**src/rtl/div_pkg.sv**
```systemverilog
// div_pkg: shared types and constants for the sequential divider.
// Imported by div_step and div_seq.
package div_pkg;

  typedef enum logic [1:0] {
    IDLE,
    CALC,
    FIX
  } state_e;

  localparam int MIN_WIDTH = 4;

  // Every quotient bit is set on divide-by-zero
  localparam logic DBZ_Q_BIT = 1'b1;

  function automatic int cnt_width(input int w);
    return $clog2(w + 1);
  endfunction

endpackage

```
**src/rtl/div_step.sv**
```systemverilog
// div_step: one combinational restoring-division iteration.
// Shifts {A,Q} left, trial-subtracts M and restores on a negative result.
module div_step
  import div_pkg::*;
#(
  parameter int WIDTH = 32
) (
  input  logic [WIDTH:0]   i_a,
  input  logic [WIDTH-1:0] i_q,
  input  logic [WIDTH-1:0] i_m,
  output logic [WIDTH:0]   o_a,
  output logic [WIDTH-1:0] o_q
);

  logic [WIDTH+1:0] w_sh;
  logic [WIDTH+1:0] w_diff;
  logic             w_neg;

  assign w_sh   = {i_a, i_q[WIDTH-1]};
  assign w_diff = w_sh - {2'b00, i_m};
  assign w_neg  = w_diff[WIDTH+1];

  assign o_a = w_neg ? w_sh[WIDTH:0] : w_diff[WIDTH:0];
  assign o_q = {i_q[WIDTH-2:0], ~w_neg};

endmodule

```
**src/rtl/div_seq.sv**
```systemverilog
// div_seq: multi-cycle restoring divider, one quotient bit per clock.
// Define DIV_SIGNED_EN to honour signed_op (two's-complement operands).
module div_seq
  import div_pkg::*;
#(
  parameter int WIDTH = 32,
  parameter int CNT_W = cnt_width(WIDTH)
) (
  input  logic             clk,
  input  logic             clr,
  input  logic             start,
  input  logic             signed_op,
  input  logic [WIDTH-1:0] dividend,
  input  logic [WIDTH-1:0] divisor,
  output logic             busy,
  output logic             done,
  output logic             dbz,
  output logic [WIDTH-1:0] q,
  output logic [WIDTH-1:0] r
);

  state_e           r_state;
  logic [CNT_W-1:0] r_cnt;
  logic [WIDTH:0]   r_a;
  logic [WIDTH-1:0] r_q;
  logic [WIDTH-1:0] r_m;
  logic             r_dbz_p;

  logic [WIDTH:0]   w_a_nxt;
  logic [WIDTH-1:0] w_q_nxt;
  logic [WIDTH-1:0] w_mag_n;
  logic [WIDTH-1:0] w_mag_d;
  logic [WIDTH-1:0] w_q_res;
  logic [WIDTH-1:0] w_r_res;
  logic             w_zero;
  logic             w_accept;

  assign w_zero   = (divisor == '0);
  assign w_accept = (r_state == IDLE) && start && !w_zero;

  div_step #(
    .WIDTH(WIDTH)
  ) u_step (
    .i_a(r_a),
    .i_q(r_q),
    .i_m(r_m),
    .o_a(w_a_nxt),
    .o_q(w_q_nxt)
  );

`ifdef DIV_SIGNED_EN
  logic w_sa;
  logic w_sb;
  logic r_neg_q;
  logic r_neg_r;

  assign w_sa    = signed_op & dividend[WIDTH-1];
  assign w_sb    = signed_op & divisor[WIDTH-1];
  assign w_mag_n = w_sa ? -dividend : dividend;
  assign w_mag_d = w_sb ? -divisor : divisor;
  assign w_q_res = r_neg_q ? -r_q : r_q;
  assign w_r_res = r_neg_r ? -r_a[WIDTH-1:0] : r_a[WIDTH-1:0];

  // Truncating division: quotient sign is the XOR, remainder follows the dividend
  always_ff @(posedge clk or posedge clr) begin
    if (clr) begin
      r_neg_q <= 1'b0;
      r_neg_r <= 1'b0;
    end else if (w_accept) begin
      r_neg_q <= w_sa ^ w_sb;
      r_neg_r <= w_sa;
    end
  end
`else
  logic w_unused_sop;

  assign w_unused_sop = signed_op;
  assign w_mag_n      = dividend;
  assign w_mag_d      = divisor;
  assign w_q_res      = r_q;
  assign w_r_res      = r_a[WIDTH-1:0];
`endif

  always_ff @(posedge clk or posedge clr) begin
    if (clr) begin
      r_state <= IDLE;
      r_cnt   <= '0;
      r_a     <= '0;
      r_q     <= '0;
      r_m     <= '0;
      r_dbz_p <= 1'b0;
      busy    <= 1'b0;
      done    <= 1'b0;
      dbz     <= 1'b0;
      q       <= '0;
      r       <= '0;
    end else begin
      done <= 1'b0;
      unique case (r_state)
        IDLE: begin
          if (start) begin
            busy <= 1'b1;
            dbz  <= 1'b0;
            if (w_zero) begin
              // Raw dividend is parked in Q so it can be returned as r
              r_dbz_p <= 1'b1;
              r_q     <= dividend;
              r_state <= FIX;
            end else begin
              r_dbz_p <= 1'b0;
              r_q     <= w_mag_n;
              r_m     <= w_mag_d;
              r_a     <= '0;
              r_cnt   <= CNT_W'(WIDTH);
              r_state <= CALC;
            end
          end
        end
        CALC: begin
          r_a   <= w_a_nxt;
          r_q   <= w_q_nxt;
          r_cnt <= r_cnt - CNT_W'(1);
          if (r_cnt == CNT_W'(1)) begin
            r_state <= FIX;
          end
        end
        FIX: begin
          busy    <= 1'b0;
          done    <= 1'b1;
          dbz     <= r_dbz_p;
          r_state <= IDLE;
          if (r_dbz_p) begin
            q <= {WIDTH{DBZ_Q_BIT}};
            r <= r_q;
          end else begin
            q <= w_q_res;
            r <= w_r_res;
          end
        end
        default: r_state <= IDLE;
      endcase
    end
  end

endmodule

```
**config.mk**
```make
export PLATFORM = ihp-sg13g2
export DESIGN_NAME = div_seq
export DESIGN_NICKNAME = d
export VERILOG_FILES = /design/src/rtl/div_pkg.sv /design/src/rtl/div_step.sv /design/src/rtl/div_seq.sv
export SDC_FILE = /design/constraint.sdc
export NUM_CORES = 1
export LEC_CHECK = 0
export ABC_AREA = 1
export BUFFER_PORTS_ARGS = -buffer_cell sg13g2_buf_2
export CAP_MARGIN = 20
export CORE_ASPECT_RATIO = 0.5
export CORE_MARGIN = 17
export CORE_UTILIZATION = 51
export DETAILED_ROUTE_END_ITERATION = 7
export GPL_TIMING_DRIVEN = 0
export PLACE_DENSITY_LB_ADDON = 0.15
export SYNTH_ARGS = -nofsm -noshare
export SYNTH_HDL_FRONTEND = slang
export SYNTH_SLANG_ARGS = --single-unit
```
**constraint.sdc**
```tcl
create_clock -name clk -period 4.2 [get_ports clk]
set_input_delay 0.21 -clock clk [delete_from_list [all_inputs] [get_ports clk]]
set_output_delay 0.21 -clock clk [all_outputs]
set_load 0.05 [all_outputs]
```
# After elaboration in Yosys (flattened, before gate mapping)
# Cells that the tools add are included.
dict set report op_classes {
  addsub 2
  n_eq_ne 6
  mux 21
  bitwise 2
  reduce_logical 10
}
# cell n
set op_table {}
lappend op_table {{two-way mux 33 bit} 3}
lappend op_table {{two-way mux 32 bit} 3}
lappend op_table {{case mux 33 bit (2 select lines)} 1}
lappend op_table {{case mux 32 bit (2 select lines)} 1}
lappend op_table {{subtractor 34 x 32 -> 34 bit} 1}
lappend op_table {{logical NOT 32 bit} 1}
lappend op_table {{two-way mux 6 bit} 2}
lappend op_table {{case mux 6 bit (2 select lines)} 1}
lappend op_table {{AND reduction 2 bit} 4}
lappend op_table {{equality test 6 x 1 -> 1 bit, second input constant} 1}
lappend op_table {{two-way mux 2 bit} 3}
lappend op_table {{!= test 2 bit, second input constant} 3}
lappend op_table {{AND reduction 3 bit} 2}
lappend op_table {{subtractor 6 x 1 -> 6 bit, second input constant} 1}
lappend op_table {{two-way mux 1 bit} 4}
lappend op_table {{case mux 1 bit (2 select lines)} 2}
lappend op_table {{case mux 2 bit (2 select lines)} 1}
lappend op_table {{nonzero test 2 bit} 2}
lappend op_table {{equality test 2 x 1 -> 1 bit, second input constant} 1}
lappend op_table {{equality test 2 bit, second input constant} 1}
lappend op_table {{logical NOT 2 bit} 1}
lappend op_table {{inverter 1 bit} 2}
dict set report totals {
  reg_bits 173
  out_inout_bits 67
}

# Longest topological paths before layout
# Gate-level depths: netlist of the first run.
dict set report logic_depth {
  ltp_word 4
  depth_mapped 42
  ltp_nobuf 40
}

# By module
# A second synthesis of the first run with hierarchy kept.
dict set report hier_totals {
  hier_cells 1278
  area_unflattened_um2 17950.0
}
# mod instances cells_each area_each_um2 seq_area_each_um2
set by_module_without_submodules {}
lappend by_module_without_submodules {div_seq 1 864 14156.6 8475.1}
lappend by_module_without_submodules {div_step 1 414 3793.4 0.0}

# Least setup slack after synthesis of the first run
# No wires, ideal clock.
dict set report synth_path {
  path_type {register to register}
  start {register r_q[31]}
  end {register r_a[11]}
  setup_time_ns 0.130
  t_arrival_ns 2.717
  required_ns 4.070
  path_slack_ns 1.353
  stages_incl_launch_ff 43
  n_path_buf 2
  synth_period_minus_slack_ns 2.847
  path_cell_list {dfrbpq_1 -> inv_4 -> nand2_2 -> a21oi_2 -> nand2_2 -> nand3_1 -> nand3_1 -> nand3_1 -> nand2_2 -> nand3_1 -> nand2_2 -> nand3_1 -> nand2_2 -> nand3_1 -> nand2_2 -> nand3_1 -> nand2_2 -> nand3_1 -> [... 7 more ...] -> nand3_1 -> nand2_2 -> nand2_2 -> nand2_2 -> nand2_2 -> nand2_2 -> nand2_2 -> nand2_2 -> nand2_2 -> nand2_1 -> nand2_2 -> nand2_2 -> buf_16 -> inv_16 -> buf_16 -> nand2_1 -> nand3_1 -> o21ai_1}
}
dict set report synth_via {
  elab_chain_len 3
}
# element line_no
set synth_lines {}
lappend synth_lines {{start: declaration} div_seq.sv:25} ;# logic [WIDTH-1:0] r_q;
lappend synth_lines {{start signal: assignment} div_seq.sv:107} ;# r_q <= dividend;
lappend synth_lines {{start signal: assignment} div_seq.sv:111} ;# r_q <= w_mag_n;
lappend synth_lines {{start signal: assignment} div_seq.sv:121} ;# r_q <= w_q_nxt;
lappend synth_lines {{subtractor 34 x 32 -> 34 bit} div_step.sv:20} ;# assign w_diff = w_sh - {2'b00, i_m};
lappend synth_lines {{two-way mux 33 bit} div_step.sv:23} ;# assign o_a = w_neg ? w_sh[WIDTH:0] : w_diff[WIDTH:0];
lappend synth_lines {{case mux 33 bit (2 select lines)} div_seq.sv:99} ;# unique case (r_state)
lappend synth_lines {{end signal: assignment} div_seq.sv:120} ;# r_a <= w_a_nxt;
lappend synth_lines {{end: declaration} div_seq.sv:24} ;# logic [WIDTH:0] r_a;
# No other way between the ends.
# A chain may end at the register's enable or synchronous reset.

# Worst setup path in the final report of the first run
dict set report layout_path {
  start {register r_q[31]}
  end {register r_a[24]}
}
# The elaborated chain is that of the path after synthesis.

==> out/results.tsv, run 1 <==
stage	metric	value	unit
outcome	outcome	finished with violations	
outcome	failing checks	max-fanout violations	
floorplanning	Initial Util	53.1	%
pwr	worst vdd ir	9310	µV
worst_setup_path	slowest CP cell	dfrbpq_1	
timing	Slew Limit Fails	0	
detailed_routing	ANT nets after route	0	
worst_setup_path	cells on worst reg2reg path	42	
synthesis	Ys Warns	1	
placed_design	pre-CTS setup slack	0.574	ns
synthesis	multiplexer area fraction after synthesis	0.952	%
grt	largest net degree at the start of global routing	17	
synthesis	Synth Register Bits	173	
synthesis	xor and xnor fraction of the mapped netlist area	2.46	%
cells_and_area	Nets	1485	
timing	Rel. slew slack	84.4	%
cts	post-cts gate resize count	0	
pwr	P per Cell Area	476	nW/µm²
detailed_routing	Routed Metal2 length	20200	µm
worst_setup_path	crit-path max FO	8	
cts	CTS tree	done	
timing	final setup vio count	0	
placed_design	Post-DP HPWL	31800	µm
detailed_routing	Metal3 WL post-DR	18100	µm
worst_setup_path	R2R Path End	r_a[24]	
cts	Num CTS Buffers	49	
detailed_routing	1st-iter DRT viols	560	
grt	GR Overflow Total	0	
pwr	total power	9.90	mW
cts	# clock sinks	173	
timing	Final Skew	0.0112	ns
worst_setup_path	slowest stage delay, CP	0.27	ns
synthesis	cell taking the most area after synthesis	dfrbpq_1	
floorplanning	# rows	33	
timing	PnR worst setup slack	0.558	ns
synthesis	Syn Area/Cell	15.1	µm²
floorplanning	I/O Pins	135	
grt	All-Layer GR Usage	10.9	%
detailed_routing	Highest Signal Layer	Metal5	
placed_design	dpl cells	1352	
run	number of max-cap violations	0	
cells_and_area	cell area after layout	20800	µm²
cells_and_area	multi-input combinational cell area	7090	µm²
worst_setup_path	critical path launch point type	flop	
timing	worst slew pin tran	0.392	ns
cells_and_area	Area growth, synth to finish	21.2	%
grt	initial antenna violation count	0	
detailed_routing	Via density	6.01	
worst_setup_path	Worst EP required	4.44	ns
cts	clock root buffer	buf_8	
cells_and_area	Finished Layout Cells	1428	
grt	global-route wire length before repair	60800	µm
cells_and_area	ant diodes	0	
timing	pins over their fanout limit	1	
cts	Clock Path Buffers	3	
detailed_routing	WL Metal4	1280	µm
synthesis	largest family of logic cells by synthesized area	simple AND/OR/NAND/NOR gates	
pwr	Pleak	863	nW
worst_setup_path	FF-to-FF Start	r_q[31]	
synthesis	Synth top area share	49.4	%
timing	fin crit period	3.64	ns
placed_design	Port Buffers	133	
min_path	min-delay src	divisor[21]	
worst_setup_path	Critical Path AT	3.88	ns
synthesis	Synth cell types	29	
synthesis	Simple-Gate Fraction of Synth Area	20.1	%
floorplanning	Well Taps	0	
timing	fmax	275	MHz
detailed_routing	first drt pass iteration count	4	
timing	fin crit share	86.7	%
detailed_routing	Routed WL	39700	µm
floorplanning	Die Ht	164	µm
min_path	Hold Path Sink	r_m[21]	
cells_and_area	Reg area	8480	µm²
synthesis	post-synthesis compound-gate area fraction	17.9	%
synthesis	net count after synthesis	1202	
timing	RSZ-0062 raised after global routing	false	
worst_setup_path	worst setup path class	reg -> reg	
floorplanning	die width	293	µm
cts	Worst-path clk slew	0.03	ns
timing	final hold violation count	0	
min_path	Min-Delay Path Depth	3	
synthesis	Synth area leaders	dfrbpq_1 49%, o21ai_1 8.1%, nand2_1 7.4%	
detailed_routing	vias	8584	
floorplanning	area of the die	48000	µm²
grt	number of global-route vias before repair	8700	
cells_and_area	# fillers	1658	
worst_setup_path	R2R Setup Slk	0.56	ns
synthesis	register area share after synthesis	49.4	%
timing	setup TNS	0	ns
cts	worst-skew pair later-pin latency	0.37	ns
worst_setup_path	CP dominant cell by count	nand2_2	
worst_setup_path	Critical Path End Type	flop	
detailed_routing	routed len/inst	27.8	µm
synthesis	Synth Instances	1134	
cells_and_area	share of layout cells above drive strength 1	19.4	%
placed_design	Placement Cell Area	19000	µm²
min_path	Hold WC Path Type	in -> reg	
cts	H-tree levels	5	
synthesis	mapped cell area	17100	µm²
detailed_routing	DRC viols	0	
floorplanning	core box area	32300	µm²
placed_design	GP Congestion	0.486	
## report_power, final
| group | internal, mW | total [mW] | switching (mW) |
|---|---|---|---|
| Sequential | 3.41 | 3.85 | 0.438 |
| Clock | 1.14 | 1.70 | 0.560 |
| Combinational | 1.68 | 4.35 | 2.66 |
| Total | 6.23 | 9.90 | 3.66 |
## final cells by class
| class | count | share of cell area (%) |
|---|---|---|
| timing repair buffer | 232 | 9.88 |
| clock buffer | 49 | 7.24 |
| sequential | 173 | 40.8 |
| clock inverter | 13 | 0.341 |
| inverter | 143 | 3.94 |
| buffer | 62 | 3.65 |
| multi-input combinational | 756 | 34.2 |
## kinds of logic after synthesis
family	Yosys count
simple gates	403
compound gates	315
buf+inv	205
flops	173
xor+xnor	29
mux	9
## how the worst max path moves through the flow
stage	endpoint	slack, ns	cells past startpoint	from
final	r_a[24]	0.56	42	r_q[31]
after CTS	r_a[24]	0.54	42	r_q[31]
after global placement	r_m[8]	-0.34	2	clr
after detailed placement	r_a[24]	0.57	42	r_q[31]
after global routing	r_a[28]	0.14	42	r_q[31]
after floorplan	busy	0.84	1	clr
## synthesized netlist by cell type (all sizes together)
cell type,count
a21o,18
a21oi,93
a22oi,50
buf,62
dfrbpq,173
inv,143
mux2,9
nand2,244
nand2b,25
nand3,51
nand3b,1
nand4,3
nor2,29
nor2b,39
nor3,2
nor4,8
o21ai,154
or2,1
xnor2,25
xor2,4
## metal layers
metal / GRT usage (%) / vias to the layer above
Metal2: 26.7 / 3899
Metal3: 18.1 / 242
Metal5: 0 / -
Metal1: - / 4439
Metal4: 0 / 4
## per-stage QoR
step	util [%]	hold WS (ns)
5_1_grt	64.4	0.00980
4_1_cts	64.4	0.00111
3_5_place_dp	58.8	0.288
2_1_floorplan	-	0.271
3_3_place_gp	56.9	0.274
6_report	64.4	0.0233
## flip-flops by register name, summed over array words and instances, names as in the netlist
register	count
busy	1
dbz	1
done	1
q	32
r	32
r_a	33
r_cnt	6
r_dbz_p	1
r_m	32
r_q	32
r_state	2
## repair_timing
item                      in CTS  in global routing
hold endpoints to repair      14                  0
setup buffers                  0                  0
hold buffers                  14                  0
## layout by cell type, fill, tap and decap left out, types with 2 or more instances in the layout
| cell | n |
|---|---|
| a21o_1 | 18 |
| a21oi_1 | 83 |
| a21oi_2 | 10 |
| a22oi_1 | 50 |
| buf_1 | 136 |
| buf_16 | 23 |
| buf_2 | 134 |
| buf_8 | 35 |
| dfrbpq_1 | 173 |
| dlygate4sd3_1 | 14 |
| inv_1 | 153 |
| inv_4 | 2 |
| mux2_1 | 9 |
| nand2_1 | 174 |
| nand2_2 | 70 |
| nand2b_1 | 25 |
| nand3_1 | 51 |
| nand4_1 | 3 |
| nor2_1 | 28 |
| nor2b_1 | 39 |
| nor3_1 | 2 |
| nor4_1 | 8 |
| o21ai_1 | 154 |
| xnor2_1 | 25 |
| xor2_1 | 4 |
## critical path: cells and delay by family, from the launching register on
family | cells | cell delay (ns)
buffers and inverters | 4 | 0.47
AO/OA/AOI/OAI | 3 | 0.25
AND/OR/NAND/NOR | 35 | 2.54
flip-flops | 1 | 0.27
Note: power is estimated with default switching activity, not from simulation.
==> run 2, diff against run 1 <==
--- a/config.mk
+++ b/config.mk
@@ -8,9 +8,11 @@
 export ABC_AREA = 1
 export BUFFER_PORTS_ARGS = -buffer_cell sg13g2_buf_2
 export CAP_MARGIN = 20
+export CELL_PAD_IN_SITES_DETAIL_PLACEMENT = 1
+export CELL_PAD_IN_SITES_GLOBAL_PLACEMENT = 1
 export CORE_ASPECT_RATIO = 0.5
 export CORE_MARGIN = 17
-export CORE_UTILIZATION = 51
+export CORE_UTILIZATION = 49
 export DETAILED_ROUTE_END_ITERATION = 7
 export GPL_TIMING_DRIVEN = 0
 export PLACE_DENSITY_LB_ADDON = 0.15
==> constraint.sdc (replaced) <==
create_clock -name clk -period 4.5 [get_ports clk]
set_input_delay 0.225 -clock clk [delete_from_list [all_inputs] [get_ports clk]]
set_output_delay 0.225 -clock clk [all_outputs]
set_load 0.05 [all_outputs]
==> out/results.tsv, run 2 (synthesis gave the netlist of run 1 again) <==
stage	metric	value	unit	change
timing	Slew Limit Fails	0		unchanged
timing	RSZ-0062 raised after global routing	false		unchanged
timing	Final Skew	0.0105	ns	was 0.0112 ns
floorplanning	area of the die	49600	µm²	was 48000 µm²
floorplanning	Initial Util	50.5	%	was 53.1%
cts	# clock sinks	173		unchanged
min_path	Hold WC Path Type	in -> reg		unchanged
timing	pins over their fanout limit	1		unchanged
grt	All-Layer GR Usage	11.9	%	was 10.9%
cells_and_area	share of layout cells above drive strength 1	19.6	%	was 19.4%
cts	setup bufs post-CTS	0		unchanged
cells_and_area	Finished Layout Cells	1415		was 1428
timing	fin crit period	3.93	ns	was 3.64 ns
cts	post-cts gate resize count	0		unchanged
worst_setup_path	slowest stage delay, CP	0.28	ns	was 0.27 ns
timing	final hold violation count	0		unchanged
grt	global-route wire length before repair	68600	µm	was 60800 µm
detailed_routing	first drt pass iteration count	5		was 4
outcome	outcome	finished with violations		unchanged
detailed_routing	vias	8692		was 8584
detailed_routing	Via density	6.14		was 6.01
placed_design	Post-DP HPWL	35200	µm	was 31800 µm
floorplanning	Well Taps	0		unchanged
grt	largest net degree at the start of global routing	17		unchanged
detailed_routing	1st-iter DRT viols	467		was 560
worst_setup_path	crit-path max FO	8		unchanged
detailed_routing	ANT nets after route	0		unchanged
cts	worst-skew pair later-pin latency	0.38	ns	was 0.37 ns
cts	clock root buffer	buf_8		unchanged
cells_and_area	most frequent cells in the layout	174 x nand2_1, 173 x dfrbpq_1, 154 x o21ai_1		unchanged
run	number of max-cap violations	0		unchanged
cts	Num CTS Buffers	49		unchanged
grt	number of global-route vias before repair	9224		was 8700
detailed_routing	WL Metal4	1160	µm	was 1280 µm
cells_and_area	Nets	1472		was 1485
placed_design	Port Buffers	133		unchanged
timing	fmax	254	MHz	was 275 MHz
grt	GR Overflow Total	0		unchanged
detailed_routing	DRC viols	0		unchanged
placed_design	dpl cells	1353		was 1352
timing	fin crit share	87.4	%	was 86.7%
cts	Clock Path Buffers	3		unchanged
worst_setup_path	CP dominant cell by count	nand2_2		unchanged
cells_and_area	Area growth, synth to finish	19.9	%	was 21.2%
worst_setup_path	Critical Path AT	4.18	ns	was 3.88 ns
grt	initial antenna violation count	0		unchanged
cts	H-tree levels	5		unchanged
floorplanning	die width	299	µm	was 293 µm
worst_setup_path	Critical Path End Type	flop		unchanged
worst_setup_path	R2R Setup Slk	0.57	ns	was 0.56 ns
placed_design	GP Congestion	0.479		was 0.486
cells_and_area	Largest Register	r_a		unchanged
floorplanning	core box area	33900	µm²	was 32300 µm²
cts	cts hold-fix bufs	0		was 14
cells_and_area	Largest register FFs	33		unchanged
worst_setup_path	critical path launch point type	flop		unchanged
worst_setup_path	Worst EP required	4.75	ns	was 4.44 ns
floorplanning	# rows	34		was 33
worst_setup_path	slowest CP cell	dfrbpq_1		unchanged
detailed_routing	Routed WL	44300	µm	was 39700 µm
timing	final setup vio count	0		unchanged
detailed_routing	routed len/inst	31.3	µm	was 27.8 µm
cells_and_area	ant diodes	0		unchanged
cells_and_area	most common cell after layout, fill and taps aside	nand2_1		unchanged
outcome	failing checks	max-fanout violations		unchanged
detailed_routing	Routed Metal2 length	23600	µm	was 20200 µm
detailed_routing	Metal3 WL post-DR	19600	µm	was 18100 µm
timing	worst slew pin tran	0.335	ns	was 0.392 ns
floorplanning	Die Ht	166	µm	was 164 µm
worst_setup_path	worst setup path class	reg -> reg		unchanged
floorplanning	I/O Pins	135		unchanged
timing	Rel. slew slack	86.6	%	was 84.4%
cts	Worst-path clk slew	0.03	ns	about the same
cts	CTS tree	done		unchanged
[run 2: critical path, delay by kind of cell, from the launching register on]
kind,cells,cell delay (ns)
buf+inv,4,0.47
flops,1,0.28
simple gates,35,2.79
compound gates,3,0.24
[run 2: final timing paths]
path	start	endpoint	cells after the start
worst min-delay path	divisor[7]	r_m[7]	3
worst min register to register	q[11]	q[11]	2
max in group asynchronous	clr	r_a[7]	6
min in group asynchronous	clr	r_q[24]	4
worst max register to register	r_q[31]	r_a[31]	42
worst max-delay path	r_q[31]	r_a[31]	42
[run 2: layout make-up]
type / instances / area (µm²)
Fill cell: 2326 / 13400
Clock buffer: 49 / 1500
Clock inverter: 13 / 70.8
Multi-Input combinational cell: 756 / 7090
Timing Repair Buffer: 219 / 1830
Buffer: 62 / 758
Inverter: 143 / 818
Sequential cell: 173 / 8480
[run 2: metrics by stage]
stage	area (µm²)	setup WS [ns]	hold WS, ns	utilization [%]	TNS, ns
after floorplan	17100	1.13	0.271	-	0
after global placement	18400	-0.123	0.273	54.1	-9.72
after detailed placement	19000	0.671	0.283	55.9	0
after CTS	20600	0.586	0.00372	60.6	0
after global routing	20600	0.153	0.00716	60.6	0
final	20600	0.567	0.0257	60.6	0
[run 2: metal layers]
layer | track usage [%] | part of all wire, % | vias up
Metal5 | 0 | 0.045 | -
Metal4 | 0.0430 | 2.6 | 2
Metal3 | 18.8 | 44 | 190
Metal1 | - | - | 4416
Metal2 | 29.9 | 53 | 4084
Power of run 2 is not shown: default switching activity piles up to over one toggle a cycle in this logic, so the estimate is an artifact.
==> run 3, diff against run 2 <==
--- a/config.mk
+++ b/config.mk
@@ -13,8 +13,8 @@
 export CORE_ASPECT_RATIO = 0.5
 export CORE_MARGIN = 17
 export CORE_UTILIZATION = 49
+export CTS_CLUSTER_DIAMETER = 80
 export DETAILED_ROUTE_END_ITERATION = 7
-export GPL_TIMING_DRIVEN = 0
 export PLACE_DENSITY_LB_ADDON = 0.15
 export SYNTH_ARGS = -nofsm -noshare
 export SYNTH_HDL_FRONTEND = slang
==> out/results.tsv, run 3 (synthesis gave the netlist of run 1 again) <==
stage	metric	value	unit	change
floorplanning	area of the die	49600	µm²	unchanged
timing	RSZ-0062 raised after global routing	false		unchanged
worst_setup_path	CP dominant cell by count	nand2_2		unchanged
floorplanning	Die Ht	166	µm	unchanged
placed_design	GP Congestion	0.489		was 0.479
cts	worst-skew pair later-pin latency	0.37	ns	was 0.38 ns
cells_and_area	Largest Register	r_a		unchanged
placed_design	Port Buffers	133		unchanged
placed_design	Post-DP HPWL	31000	µm	was 35200 µm
floorplanning	# rows	34		unchanged
timing	fin crit period	3.90	ns	was 3.93 ns
worst_setup_path	R2R Path End	r_a[0]		was r_a[31]
timing	final hold violation count	0		unchanged
floorplanning	Well Taps	0		unchanged
grt	initial antenna violation count	0		unchanged
grt	global-route wire length before repair	61200	µm	was 68600 µm
grt	number of global-route vias before repair	8773		was 9224
min_path	min-delay src	divisor[9]		was divisor[7]
worst_setup_path	Largest delay share family, worst path	simple AND/OR/NAND/NOR gates		unchanged
timing	setup TNS	0	ns	unchanged
detailed_routing	Routed WL	39100	µm	was 44300 µm
cts	post-cts gate resize count	0		unchanged
cts	H-tree levels	5		unchanged
worst_setup_path	critical path depth in cells	42		unchanged
grt	GR Overflow Total	0		unchanged
worst_setup_path	worst setup path class	reg -> reg		unchanged
timing	pins over their fanout limit	1		unchanged
min_path	Hold Path Sink	r_m[9]		was r_m[7]
outcome	outcome	finished with violations		unchanged
detailed_routing	first drt pass iteration count	4		was 5
floorplanning	I/O Pins	135		unchanged
worst_setup_path	Critical Path End Type	flop		unchanged
cells_and_area	Reg area	8480	µm²	unchanged
detailed_routing	vias	8163		was 8692
worst_setup_path	FF-to-FF Start	r_q[31]		unchanged
detailed_routing	routed len/inst	28.4	µm	was 31.3 µm
cells_and_area	# fillers	2306		was 2326
cells_and_area	most common cell after layout, fill and taps aside	nand2_1		unchanged
detailed_routing	1st-iter DRT viols	367		was 467
cts	setup bufs post-CTS	0		unchanged
floorplanning	core box area	33900	µm²	unchanged
timing	Slew Limit Fails	0		unchanged
run	number of max-cap violations	0		unchanged
worst_setup_path	slowest stage delay, CP	0.26	ns	was 0.28 ns
detailed_routing	Routed Metal2 length	20400	µm	was 23600 µm
floorplanning	Initial Util	50.5	%	unchanged
cts	clock root buffer	buf_8		unchanged
floorplanning	die width	299	µm	unchanged
cts	cts hold-fix bufs	0		unchanged
timing	worst slew pin tran	0.442	ns	was 0.335 ns
grt	largest net degree at the start of global routing	17		unchanged
timing	Final Skew	0.00643	ns	was 0.0105 ns
timing	fin crit share	86.6	%	was 87.4%
cts	Num CTS Buffers	49		unchanged
worst_setup_path	slowest CP cell	dfrbpq_1		unchanged
timing	final setup vio count	0		unchanged
worst_setup_path	crit-path max FO	7		was 8
worst_setup_path	Worst EP required	4.75	ns	about the same
grt	All-Layer GR Usage	10.3	%	was 11.9%
detailed_routing	ANT nets after route	0		unchanged
min_path	Hold WC Path Type	in -> reg		unchanged
cts	Worst-path clk slew	0.03	ns	about the same
timing	fmax	257	MHz	was 254 MHz
cts	# clock sinks	173		unchanged
cells_and_area	Largest register FFs	33		unchanged
worst_setup_path	R2R Setup Slk	0.60	ns	was 0.57 ns
cts	Clock Path Buffers	3		unchanged
cells_and_area	most frequent cells in the layout	174 x nand2_1, 173 x dfrbpq_1, 154 x o21ai_1		unchanged
cells_and_area	Area growth, synth to finish	16.3	%	was 19.9%
detailed_routing	Metal3 WL post-DR	18200	µm	was 19600 µm
min_path	Min-Delay Path Depth	3		unchanged
detailed_routing	DRC viols	0		unchanged
worst_setup_path	Critical Path AT	4.15	ns	was 4.18 ns
worst_setup_path	cells on worst reg2reg path	42		unchanged
outcome	failing checks	max-fanout violations		unchanged
worst_setup_path	Buf/Inv on CP	3		was 4
timing	Rel. slew slack	82.4	%	was 86.6%
cts	CTS tree	done		unchanged
cells_and_area	Nets	1431		was 1472
cells_and_area	multi-input combinational cell area	7090	µm²	unchanged
cells_and_area	share of layout cells above drive strength 1	19.4	%	was 19.6%
detailed_routing	Via density	5.94		was 6.14
cells_and_area	ant diodes	0		unchanged
worst_setup_path	critical path launch point type	flop		unchanged
detailed_routing	WL Metal4	464	µm	was 1160 µm
run 3: cell type report:
type | instances | area share (%)
inverter | 143 | 4.10
timing repair buffer | 240 | 9.95
clock buffer | 49 | 7.54
clock inverter | 13 | 0.355
multi-input combinational | 756 | 35.6
sequential | 173 | 42.5
run 3: how the worst max path moves through the flow:
stage	slack, ns	end	from
after floorplan	1.13	busy	clr
after CTS	0.62	r_a[0]	r_q[31]
after global routing	0.18	r_a[0]	r_q[31]
after global placement	0.86	r_a[0]	r_q[31]
final	0.60	r_a[0]	r_q[31]
after detailed placement	0.69	r_a[8]	r_q[31]
run 3: tightest hold or removal path, stage by stage:
cell     delay [ns]
buf_2          0.06
nand2_1        0.04
o21ai_1        0.04
run 3: stage by stage:
step           cells  instance area [µm²]  hold slack [ns]  util, %  setup WS, ns
3_5_place_dp    1312                18400            0.290     54.1         0.690
3_3_place_gp    1312                18400            0.275     54.1         0.865
5_1_grt         1374                19900          0.00392     58.8         0.178
2_1_floorplan   1134                17100            0.271        -          1.13
6_report        1374                19900           0.0280     58.8         0.604
4_1_cts         1374                19900          0.00217     58.8         0.620
run 3: routing by layer:
metal	global-route usage (%)	part of all wire, %	up-vias
Metal2	24.2	52	3713
Metal5	0	0.072	-
Metal3	17.8	46	111
Metal4	0	1.2	2
Metal1	-	-	4337
Power of run 3 is left out for the same reason.
